--- config.mk ---
export PLATFORM = ihp-sg13g2
export DESIGN_NAME = spi_master
export DESIGN_NICKNAME = d
export VERILOG_FILES = /design/src/rtl/spi_pkg.sv /design/src/rtl/spi_half_tick.sv /design/src/rtl/spi_master.sv
export SDC_FILE = /design/constraint.sdc
export NUM_CORES = 1
export LEC_CHECK = 0
export BUFFER_PORTS_ARGS = -buffer_cell sg13g2_buf_2
export CELL_PAD_IN_SITES_DETAIL_PLACEMENT = 0
export CELL_PAD_IN_SITES_GLOBAL_PLACEMENT = 1
export CORE_MARGIN = 35
export CORE_UTILIZATION = 47
export DETAILED_ROUTE_END_ITERATION = 12
export PLACE_DENSITY = 0.87
export SKIP_CTS_REPAIR_TIMING = 1
export SLEW_MARGIN = 20
export SYNTH_ARGS = -nofsm -noshare
export SYNTH_HDL_FRONTEND = slang
export SYNTH_SLANG_ARGS = --single-unit
export TNS_END_PERCENT = 20
--- constraint.sdc ---
create_clock -name clk -period 1.35 [get_ports clk]
set_input_delay 0.27 -clock clk [delete_from_list [all_inputs] [get_ports clk]]
set_output_delay 0.27 -clock clk [all_outputs]
set_load 0.02 [all_outputs]
--- src/rtl/spi_pkg.sv ---
// Shared types and constants for the SPI master and its divider sub-block.
package spi_pkg;

  localparam int SPI_WIDTH = 8;

  typedef enum logic [1:0] {
    IDLE        = 2'd0,
    FIRST_HALF  = 2'd1,
    SECOND_HALF = 2'd2
  } spi_state_t;

  // {CPOL, CPHA}
  localparam logic [1:0] SPI_MODE0 = 2'b00;
  localparam logic [1:0] SPI_MODE1 = 2'b01;
  localparam logic [1:0] SPI_MODE2 = 2'b10;
  localparam logic [1:0] SPI_MODE3 = 2'b11;

endpackage

--- src/rtl/spi_half_tick.sv ---
// SCLK half-period divider: counts 0..CLK_DIV-1 while enabled and flags the last cycle.
module spi_half_tick
  import spi_pkg::*;
#(
  parameter int CLK_DIV = 50
) (
  input  logic clk,
  input  logic reset,
  input  logic clear,
  input  logic enable,
  output logic half_end
);

  localparam int CW = (CLK_DIV > 1) ? $clog2(CLK_DIV) : 1;
  localparam logic [CW-1:0] LAST = CW'(CLK_DIV - 1);

  logic [CW-1:0] count;

  always_ff @(posedge clk or posedge reset) begin
    if (reset) begin
      count <= '0;
    end else if (clear) begin
      count <= '0;
    end else if (enable) begin
      if (count == LAST) count <= '0;
      else               count <= count + 1'b1;
    end
  end

  assign half_end = enable && !clear && (count == LAST);

endmodule

--- src/rtl/spi_master.sv ---
// Byte-wide SPI master: MSB-first transmit on mosi, miso captured into rx_data at transfer end.
//
// state       | meaning
// ------------+---------------------------------------------------------
// IDLE        | ready, sclk parked at CPOL, waiting for start
// FIRST_HALF  | first SCLK half of a bit; miso sampled on its last cycle
// SECOND_HALF | second SCLK half; advance to next bit or finish the byte
module spi_master
  import spi_pkg::*;
#(
  parameter int   CLK_DIV = 50,
  parameter logic CPOL    = 1'b0,
  parameter logic CPHA    = 1'b0
) (
  input  logic                 clk,
  input  logic                 reset,
  input  logic                 start,
  input  logic [SPI_WIDTH-1:0] tx_data,
  input  logic                 miso,
  output logic                 sclk,
  output logic                 mosi,
  output logic [SPI_WIDTH-1:0] rx_data,
  output logic                 ready,
  output logic                 done
);

  localparam int BW = $clog2(SPI_WIDTH);
  localparam logic [BW-1:0] BIT_MAX = BW'(SPI_WIDTH - 1);
  localparam logic FH_LVL = CPOL ^ CPHA;
  localparam logic SH_LVL = ~(CPOL ^ CPHA);

  spi_state_t state, state_next;

  logic                 half_end;
  logic                 accept, capture, advance, finish;
  logic [BW-1:0]        bit_cnt;
  logic [SPI_WIDTH-2:0] tx_shift;  // bits still to send after the one on mosi
  logic [SPI_WIDTH-1:0] rx_shift;

  spi_half_tick #(.CLK_DIV(CLK_DIV)) u_half_tick (
    .clk      (clk),
    .reset    (reset),
    .clear    (accept),
    .enable   (state != IDLE),
    .half_end (half_end)
  );

  always_ff @(posedge clk or posedge reset) begin
    if (reset) state <= IDLE;
    else       state <= state_next;
  end

  always_comb begin
    state_next = state;
    accept     = 1'b0;
    capture    = 1'b0;
    advance    = 1'b0;
    finish     = 1'b0;
    case (state)
      IDLE: begin
        if (start) begin
          accept     = 1'b1;
          state_next = FIRST_HALF;
        end
      end
      FIRST_HALF: begin
        if (half_end) begin
          capture    = 1'b1;
          state_next = SECOND_HALF;
        end
      end
      SECOND_HALF: begin
        if (half_end) begin
          if (bit_cnt != '0) begin
            advance    = 1'b1;
            state_next = FIRST_HALF;
          end else begin
            finish     = 1'b1;
            state_next = IDLE;
          end
        end
      end
      default: state_next = IDLE;
    endcase
  end

  assign ready = (state == IDLE);

  always_ff @(posedge clk or posedge reset) begin
    if (reset) begin
      tx_shift <= '0;
      rx_shift <= '0;
      bit_cnt  <= '0;
      sclk     <= CPOL;
      mosi     <= 1'b0;
      rx_data  <= '0;
      done     <= 1'b0;
    end else begin
      done <= finish;
      if (accept) begin
        tx_shift <= tx_data[SPI_WIDTH-2:0];
        bit_cnt  <= BIT_MAX;
        sclk     <= FH_LVL;
        mosi     <= tx_data[SPI_WIDTH-1];
      end
      if (capture) begin
        rx_shift <= {rx_shift[SPI_WIDTH-2:0], miso};
        sclk     <= SH_LVL;
      end
      if (advance) begin
        tx_shift <= {tx_shift[SPI_WIDTH-3:0], 1'b0};
        bit_cnt  <= bit_cnt - 1'b1;
        sclk     <= FH_LVL;
        mosi     <= tx_shift[SPI_WIDTH-2];
      end
      if (finish) begin
        rx_data <= rx_shift;
        sclk    <= CPOL;
      end
    end
  end

endmodule

After elaboration in Yosys (flattened, before gate mapping)
Cells that the tools add are included.
{"block": "totals", "output_inout_bits": 12, "n_memories": 0, "mem_bits_rw": 0, "mem_bits_ro": 0, "input_bits": 12, "latch_bits": 0, "ff_bits": 37}
{"block": "op_classes", "bitwise_logic": 0, "mux": 28, "div_mod_pow": 0, "mul": 0, "n_eq_ne": 6, "n_reduce_logical": 10, "order_cmp": 0, "shift": 0, "add_sub_neg": 2}
{"cell": "$mux W6", "n": 3}
{"cell": "$mux W1", "n": 17}
{"cell": "$mux W7", "n": 2}
{"cell": "$add A6 B1 Y6 const B", "n": 1}
{"cell": "$eq A6 B6 Y1 const B", "n": 1}
{"cell": "$mux W2", "n": 3}
{"cell": "$mux W3", "n": 2}
{"cell": "$ne A2 B2 Y1 const B", "n": 3}
{"cell": "$pmux W2 S3", "n": 1}
{"cell": "$reduce_bool A2 Y1", "n": 3}
{"cell": "$reduce_bool A4 Y1", "n": 1}
{"cell": "$reduce_and A3 Y1", "n": 1}
{"cell": "$reduce_bool A3 Y1", "n": 1}
{"cell": "$sub A3 B1 Y3 const B", "n": 1}
{"cell": "$eq A2 B1 Y1 const B", "n": 1}
{"cell": "$eq A2 B2 Y1 const B", "n": 1}
{"cell": "$logic_and A1 B1 Y1", "n": 2}
{"cell": "$logic_not A2 Y1", "n": 1}
{"cell": "$logic_not A1 Y1", "n": 1}

Longest topological paths before layout
Gate-level depths: netlist of run 1.
{"block": "logic_depth", "depth_word": 10, "mapped_depth": 6, "mapped_depth_nobuf": 5}

By module
From an unflattened synthesis of run 1, not the netlist that was laid out.
{"block": "unflattened", "cells_unflattened": 135, "hier_area_um2": 2915.4}
{"module": "spi_master", "instances": 1, "area_each_um2": 2331.2, "seq_area_each_um2": 1518.7, "cells_each": 101}
{"module": "spi_half_tick", "instances": 1, "area_each_um2": 584.2, "seq_area_each_um2": 293.9, "cells_each": 34}

Worst setup path after synthesis of run 1
OpenSTA, ideal clock, no wires.
{"block": "synth_timing", "path_kind": "register to register", "start": "register u_half_tick.count[2]", "end": "register bit_cnt[2]", "period_less_slack_ps": 1033, "required_ps": 1231, "t_arrival_ps": 914, "path_slack_ps": 317, "stages_incl_launch_ff": 7, "setup_ps": 119, "n_path_buf": 2, "path_cell_list": "dfrbpq_1 -> or2_2 -> nor4_2 -> buf_8 -> buf_16 -> nand3b_1 -> a21o_1"}
{"block": "synth_between", "elab_chain_cells": 5}
{"element": "start: declaration", "line_no": "spi_half_tick.sv:17", "text": "logic [CW-1:0] count;"}
{"element": "start signal: assignment", "line_no": "spi_half_tick.sv:26", "text": "else count <= count + 1'b1;"}
{"element": "$eq A6 B6 Y1 *", "line_no": "spi_half_tick.sv:30", "text": "assign half_end = enable && !clear && (count == LAST);"}
{"element": "$logic_and A1 B1 Y1 *", "line_no": "spi_half_tick.sv:30"}
{"element": "$mux W1 *", "line_no": "spi_master.sv:73", "text": "if (half_end) begin"}
{"element": "$mux W1 *", "line_no": "spi_master.sv:59", "text": "case (state)"}
{"element": "$mux W3 or $reduce_bool A2 Y1 (tied branches)"}
{"element": "end signal: assignment", "line_no": "spi_master.sv:112", "text": "bit_cnt <= bit_cnt - 1'b1;"}
{"element": "end: declaration", "line_no": "spi_master.sv:36", "text": "logic [BW-1:0] bit_cnt;"}
Mark *: on every way between the ends. The rest lies on a longest branch, timed or not.
A chain may end at the register's enable or synchronous reset.

Final worst setup path of run 1
{"block": "layout_timing", "start": "register state[0]", "end": "output ready"}
{"block": "layout_between", "elab_chain_cells": 1}
{"element": "start: declaration", "line_no": "spi_master.sv:32", "text": "spi_state_t state, state_next;"}
{"element": "start signal: assignment", "line_no": "spi_master.sv:50", "text": "else state <= state_next;"}
{"element": "$logic_not A2 Y1", "line_no": "spi_master.sv:87", "text": "assign ready = (state == IDLE);"}
{"element": "end: declaration", "line_no": "spi_master.sv:23", "text": "output logic ready,"}
Every way passes these cells.

==> impl_metrics.json, run 1 <==
{
  "htreeDepth": 3,
  "r2r_slack_ps": 140,
  "cellLeakagePower_nw": 186,
  "diodes": 0,
  "ys.warnings.count": 1,
  "nets": 208,
  "vias_per_cell": 6.11,
  "hold_viol": 0,
  "drive_above_1_share": 0.223,
  "finalPower_w": 0.00195,
  "grt_pass1_wl_um": 7940,
  "grt_use_total": 0.0299,
  "grt_max_degree": 9,
  "irDropWorstVdd_mv": 2.40,
  "muxShareOfSynthArea": 0.0921,
  "start_util": 0.511,
  "place_congestion": 0.492,
  "synth_comb_area_leader": "simple AND/OR/NAND/NOR gates",
  "cts.clk_slew.worst_paths_ps": 40,
  "arrival_ps": 970,
  "die_height_um": 152,
  "clockBufferDepth": 2,
  "wire_per_inst_um": 25.9,
  "ant_nets": 0,
  "synth_nets": 167,
  "cts_tree": "built",
  "yosys.area_share.simple": 0.176,
  "wirelength_um": 5110,
  "io_buffers": 23,
  "synthFlopType": "dfrbpq_1",
  "ys_seq_area_frac": 0.575,
  "fin_util": 0.571,
  "slew_viol_final": 0,
  "final.setup_skew_ps": 2.82,
  "ys_ff_latch": 37,
  "r2r_start": "u_half_tick.count[2]",
  "antenna_found_initial": 0,
  "grt-ovfl-total": 0,
  "cts_root_buf": "buf_4",
  "cts_num_sinks": 37,
  "status": "completed",
  "rsz0062_at_grt": "false",
  "dp_hpwl_um": 3910,
  "n_tap_cell": 0,
  "fin_crit_ps": 1240,
  "synth_top_area_share": 0.575,
  "worstPathMaxFanout": 8,
  "dieArea_um2": 23100,
  "hold_end": "tx_shift[4]",
  "critPathKind": "register to output port",
  "avgSynthCellArea_um2": 20.3,
  "post-synth-top-area-cell": "dfrbpq_1",
  "core_um2": 6170,
  "drv_cap": 0,
  "setup_violations": 0,
  "drcViolationCount": 0,
  "syn_inst": 155,
  "hold_depth": 3,
  "end_kind": "output port",
  "grt_pass1_vias": 1229,
  "max_freq_mhz": 804,
  "worstMarginPinSlew_ps": 245,
  "worstPathRequired_ps": 1080,
  "seq_area_um2": 1810,
  "min-delay-start": "tx_data[4]",
  "ys_top_cells_by_area": "dfrbpq_1 (58%), mux2_1 (9.2%), a221oi_1 (3.7%)",
  "slew_headroom": 0.902,
  "fin_crit_sh": 0.922,
  "die_w_um": 152,
  "drv_fanout": 0,
  "synth_compound_area_frac": 0.0800,
  "holdCritPathClass": "input port to register",
  "fin_cells": 197,
  "synth_area_um2": 3150,
  "num_rows": 20,
  "power_density_nw_per_um2": 553,
  "multiInputGateArea_um2": 1130,
  "synthDistinctLibCells": 30,
  "synth-xor-area-share": 0.00921,
  "tritoncts.num_buffers": 9,
  "fillers": 323,
  "r2r-end": "bit_cnt[2]",
  "io_pins": 24,
  "rr_worst_depth": 6,
  "vias": 1204,
  "drt-pass1-iter-count": 4,
  "drtIter0Drc": 88,
  "critical_path.startpoint_type": "register",
  "final.setup.tns_ps": 0,
  "area_delta_synth_final_pct": 11.7,
  "placedCellCount": 185,
  "clkLatencyLatePin_ps": 210
}
## state kept, by name (all words and copies together) (netlist names)
register and count:
mosi 1, rx_data 8, tx_shift 7, rx_shift 8, bit_cnt 3, sclk 1, state 2, done 1
u_half_tick.count 6
## cell usage in the layout, fill, tap and decap left out, types with 2 or more instances in the layout
master	instances
nand3b_1	9
o21ai_1	7
nor2_1	6
buf_8	2
buf_4	9
a221oi_1	8
buf_1	10
dfrbpq_1	37
nand4_1	2
nand2_1	13
nand3_1	9
a21o_1	3
xor2_1	2
and2_1	2
inv_1	16
nand2b_1	4
or3_2	2
buf_2	27
mux2_1	16
or2_1	3
## through the flow
step | instance area [um2] | setup WS, ps | hold WS [ps]
2_1_floorplan | 3150 | 229 | 289
3_3_place_gp | 3370 | 182 | 299
3_5_place_dp | 3370 | 159 | 304
4_1_cts | 3520 | 35.4 | 243
5_1_grt | 3520 | 38.0 | 238
6_report | 3520 | 106 | 250
## kinds of logic after synthesis
logic type | after synthesis
compound gates | 21
xor+xnor | 2
buf+inv | 22
flops | 37
mux | 16
simple gates | 57
## Yosys cell counts (2+ instances only)
cell type,count
dfrbpq_1,37
mux2_1,16
inv_1,13
nand2_1,13
nand3_1,9
nand3b_1,9
a221oi_1,8
o21ai_1,7
nor2_1,6
buf_1,4
nand2b_1,4
a21o_1,3
buf_4,3
or2_1,3
and2_1,2
nand4_1,2
or3_2,2
xor2_1,2
## cell type report
class,count,area share
multi-input combinational,96,0.320
timing repair buffer,39,0.104
sequential,37,0.515
clock inverter,3,0.00464
inverter,13,0.0201
clock buffer,9,0.0371
## power by group
part,switching [W],internal (W)
Sequential,0.000000740,0.00142
Clock,0.000241,0.000251
Combinational,0.0000206,0.0000171
Total,0.000262,0.00168
## critical path: stages, from the launching register on
cell,delay [ps]
dfrbpq_1,180
or2_1,160
inv_1,140
buf_2,150
buf_2,120
## worst max-delay path by stage
stage,end,slack [ps],depth (start not counted),from
2_1_floorplan,bit_cnt[0],230,1,reset
3_3_place_gp,bit_cnt[2],180,6,u_half_tick.count[2]
3_5_place_dp,bit_cnt[2],160,6,u_half_tick.count[2]
4_1_cts,ready,40,4,state[0]
5_1_grt,ready,40,4,state[0]
6_report,ready,110,4,state[0]
## per-layer routing
layer	GRT usage	vias up	routed length (um)
Metal1	-	650	-
Metal2	0.0740	540	2850
Metal3	0.0479	14	2190
Metal4	0.000560	0	70
Metal5	0	-	0
No activity file was read; power rests on OpenSTA's default activity.
==> inputs of run 2 (changes only) <==
BUFFER_PORTS_ARGS = -buffer_cell sg13g2_buf_4   (was -buffer_cell sg13g2_buf_2)
==> impl_metrics.json, run 2 (synthesis gave the netlist of run 1 again) <==
{
  "grt_pass1_vias": 1355,
  "drv_fanout": 0,
  "clkLatencyLatePin_ps": 220,
  "top_regs": "rx_data x8, rx_shift x8, tx_shift x7",
  "start_util": 0.511,
  "cts_tree": "built",
  "metal4WireLength_um": 43,
  "hold_viol": 0,
  "num_rows": 20,
  "die_height_um": 152,
  "diodes": 0,
  "vias_per_cell": 6.25,
  "layout_commonest_cell": "dfrbpq_1",
  "fin_cells": 199,
  "slew_headroom": 0.902,
  "wirelength_um": 5250,
  "drv_cap": 0,
  "power_density_nw_per_um2": 536,
  "irDropWorstVdd_mv": 4.67,
  "fin_crit_ps": 1230,
  "drt-pass1-iter-count": 4,
  "final.setup.tns_ps": 0,
  "end_kind": "register",
  "die_w_um": 152,
  "power_frac_seq": 0.727,
  "grt-ovfl-total": 0,
  "p_sw_frac": 0.134,
  "worstPathMaxFanout": 8,
  "drive_above_1_share": 0.211,
  "tritoncts.num_buffers": 9,
  "path_cells": "or2_2 > nor4_2 > buf_1 > buf_2 > a221oi_1 > nand3b_1",
  "ant_nets": 0,
  "clockBufferDepth": 2,
  "max_stage_delay_ps": 220,
  "dp_hpwl_um": 4170,
  "io_buffers": 23,
  "path_buf_inv": 2,
  "grt_use_total": 0.0317,
  "pwr-share-comb": 0.020,
  "cts.clk_slew.worst_paths_ps": 40,
  "metal2_length_um": 2860,
  "dieArea_um2": 23100,
  "core_um2": 6170,
  "r2r_start": "u_half_tick.count[2]",
  "max_freq_mhz": 812,
  "crit_start": "u_half_tick.count[2]",
  "n_tap_cell": 0,
  "drcViolationCount": 0,
  "min-delay-start": "miso",
  "htreeDepth": 3,
  "arrival_ps": 1330,
  "grt_pass1_wl_um": 8490,
  "critPathKind": "register to register",
  "vias": 1244,
  "slew_viol_final": 0,
  "power_frac_clock": 0.253,
  "cellLeakagePower_nw": 180,
  "antenna_found_initial": 0,
  "worstPathRequired_ps": 1440,
  "crit_slowest_cell": "dfrbpq_1",
  "cts_root_buf": "buf_4",
  "final_cell_mix": "dfrbpq_1 (37), buf_4 (33), inv_1 (16), mux2_1 (16), buf_1 (14)",
  "final.setup_skew_ps": 5.51,
  "fin_crit_sh": 0.912,
  "placedCellCount": 187,
  "wire_per_inst_um": 26.4,
  "dr_wl_metal3_um": 2350,
  "place_congestion": 0.492,
  "grt_max_degree": 9,
  "nets": 210,
  "path_delay_family": "simple AND/OR/NAND/NOR gates",
  "critical_path.startpoint_type": "register",
  "cts_num_sinks": 37,
  "internal_power_w": 0.00169,
  "setup_violations": 0,
  "rsz0062_at_grt": "false",
  "worstMarginPinSlew_ps": 245,
  "p_switching_w": 0.000262,
  "drtIter0Drc": 120,
  "fillers": 324,
  "holdCritPathClass": "input port to register",
  "area_delta_synth_final_pct": 15.3,
  "io_pins": 24,
  "multiInputGateArea_um2": 1130,
  "status": "completed",
  "seq_area_um2": 1810
}
## run 2: worst reg2reg max path, stage delays in order (launching register included)
cell and delay (ps):
dfrbpq_1 220, or2_2 170, nor4_2 190, buf_1 170, buf_2 150, a221oi_1 90, nand3b_1 120
## run 2: power groups by stage
stage / Clock [W] / Sequential, W / Combinational, W
2_1_floorplan: 0 / 0.00143 / 0.0000134
3_3_place_gp: 0 / 0.00143 / 0.0000383
3_5_place_dp: 0 / 0.00143 / 0.0000403
4_1_cts: 0.000506 / 0.00142 / 0.0000403
5_1_grt: 0.000548 / 0.00141 / 0.0000432
6_report: 0.000492 / 0.00142 / 0.0000396
## run 2: per-stage QoR
step / instance area [um2] / power (W) / util / hold slack, ps / worst slack [ps]
4_1_cts: 3630 / 0.00196 / 0.589 / 241 / 74.1
6_report: 3630 / 0.00195 / 0.589 / 248 / 119
5_1_grt: 3630 / 0.00201 / 0.589 / 229 / 17.9
3_3_place_gp: 3490 / 0.00147 / 0.565 / 298 / 165
3_5_place_dp: 3490 / 0.00147 / 0.565 / 305 / 73.7
2_1_floorplan: 3150 / 0.00145 / - / 289 / 229
## run 2: cell type report
type	instances	share of cell area
clock buffer	9	0.0359
sequential	37	0.499
timing repair buffer	41	0.131
inverter	13	0.0195
clock inverter	3	0.00449
multi-input combinational	96	0.310
## run 2: worst paths after layout
path	end	slack (ps)	depth (start not counted)
max	tx_shift[6]	120	6
min	rx_shift[0]	250	2
max reg2reg	tx_shift[6]	120	6
min reg2reg	bit_cnt[2]	320	1
max in group asynchronous	rx_data[7]	650	4
min in group asynchronous	bit_cnt[2]	320	2
## run 2: layer usage
metal   share of wire  vias up  GRT usage
Metal1              -      659          -
Metal2           0.54      573     0.0755
Metal3           0.45       12     0.0534
Metal4         0.0082        0          0
Metal5              0        -          0
==> inputs of run 3 (changes only) <==
clock period = 1.3 ns   (was 1.35 ns; I/O delays follow)
==> impl_metrics.json, run 3 (synthesis gave the netlist of run 1 again) <==
{
  "cts_tree": "built",
  "htreeDepth": 3,
  "io_buffers": 23,
  "path_delay_family": "simple AND/OR/NAND/NOR gates",
  "rr_worst_depth": 6,
  "wire_per_inst_um": 26.3,
  "fin_crit_sh": 0.925,
  "pwr-share-comb": 0.021,
  "hold_viol": 0,
  "wirelength_um": 5230,
  "clkLatencyLatePin_ps": 220,
  "grt_pass1_wl_um": 8320,
  "cp.depth": 6,
  "drtIter0Drc": 52,
  "io_pins": 24,
  "arrival_ps": 1300,
  "place_congestion": 0.492,
  "diodes": 0,
  "power_frac_seq": 0.725,
  "internal_power_w": 0.00175,
  "power_frac_clock": 0.255,
  "end_kind": "register",
  "top_regs": "rx_data x8, rx_shift x8, tx_shift x7",
  "multiInputGateArea_um2": 1130,
  "drv_fanout": 0,
  "p_sw_frac": 0.137,
  "area_delta_synth_final_pct": 15.8,
  "layout_commonest_cell": "dfrbpq_1",
  "ant_nets": 0,
  "clockBufferDepth": 2,
  "p_switching_w": 0.000277,
  "hold_depth": 2,
  "die_height_um": 152,
  "dp_hpwl_um": 4090,
  "nets": 210,
  "drcViolationCount": 0,
  "cts_root_buf": "buf_4",
  "worstPathMaxFanout": 8,
  "grt-ovfl-total": 0,
  "path_cells": "or2_2 > nor4_2 > buf_1 > buf_2 > a221oi_1 > nand3b_1",
  "final_cell_mix": "dfrbpq_1 (37), buf_4 (33), inv_1 (16), mux2_1 (16)",
  "drv_cap": 0,
  "cellLeakagePower_nw": 179,
  "max_stage_delay_ps": 210,
  "num_rows": 20,
  "setup_violations": 0,
  "fin_util": 0.592,
  "antenna_found_initial": 0,
  "holdCritPathClass": "input port to register",
  "cts.clk_slew.worst_paths_ps": 40,
  "seq_area_um2": 1810,
  "final.setup_skew_ps": 6.70,
  "rsz0062_at_grt": "false",
  "n_tap_cell": 0,
  "core_um2": 6170,
  "final.setup.tns_ps": 0,
  "critPathKind": "register to register",
  "dieArea_um2": 23100,
  "die_w_um": 152,
  "vias": 1208,
  "drt-pass1-iter-count": 4,
  "status": "completed",
  "fillers": 328,
  "irDropWorstVdd_mv": 11.3,
  "critical_path.startpoint_type": "register",
  "grt_max_degree": 9,
  "cts_num_sinks": 37,
  "vias_per_cell": 6.07,
  "grt_use_total": 0.0316,
  "tritoncts.num_buffers": 9,
  "fin_crit_ps": 1200,
  "max_freq_mhz": 832,
  "worstPathRequired_ps": 1400,
  "grt_pass1_vias": 1307,
  "drive_above_1_share": 0.216,
  "power_density_nw_per_um2": 556,
  "crit_slowest_cell": "dfrbpq_1",
  "path_buf_inv": 2,
  "start_util": 0.511,
  "slew_headroom": 0.905,
  "worstMarginPinSlew_ps": 238,
  "slew_viol_final": 0
}
run 3: worst paths after layout:
kind	startpoint	end	slack [ps]
worst max register to register	u_half_tick.count[2]	mosi	100
min in group asynchronous	reset	tx_shift[0]	380
max in group asynchronous	reset	rx_data[0]	590
worst max-delay path	u_half_tick.count[2]	mosi	100
worst min-delay path	miso	rx_shift[0]	230
worst min register to register	tx_shift[0]	tx_shift[0]	320
run 3: per-stage QoR:
stage | area (um2) | instances | hold slack, ps | total power (W) | worst slack [ps]
floorplan | 3150 | 155 | 289 | 0.00150 | 189
global placement | 3500 | 187 | 298 | 0.00153 | 166
detailed placement | 3500 | 187 | 311 | 0.00153 | 91.5
CTS | 3650 | 199 | 227 | 0.00204 | 51.6
global route | 3650 | 199 | 216 | 0.00208 | 10.9
finish | 3650 | 199 | 230 | 0.00203 | 97.7
run 3: layout make-up:
| cell class | instances | share of cell area |
|---|---|---|
| clock inverter | 3 | 0.00447 |
| inverter | 13 | 0.0194 |
| sequential | 37 | 0.497 |
| multi-input combinational | 96 | 0.309 |
| clock buffer | 9 | 0.0358 |
| timing repair buffer | 41 | 0.135 |
run 3: layer usage:
layer / wire [um] / up-vias / track usage
Metal5: 0 / - / 0
Metal2: 2950 / 539 / 0.0775
Metal1: - / 657 / -
Metal4: 36 / 0 / 0
Metal3: 2240 / 12 / 0.0514
run 3: power by group through the flow:
stage | Clock (W) | Sequential [W] | Combinational (W)
4_1_cts | 0.000529 | 0.00147 | 0.0000425
6_report | 0.000517 | 0.00147 | 0.0000420
2_1_floorplan | 0 | 0.00149 | 0.0000139
3_3_place_gp | 0 | 0.00149 | 0.0000413
5_1_grt | 0.000566 | 0.00147 | 0.0000448
3_5_place_dp | 0 | 0.00149 | 0.0000425
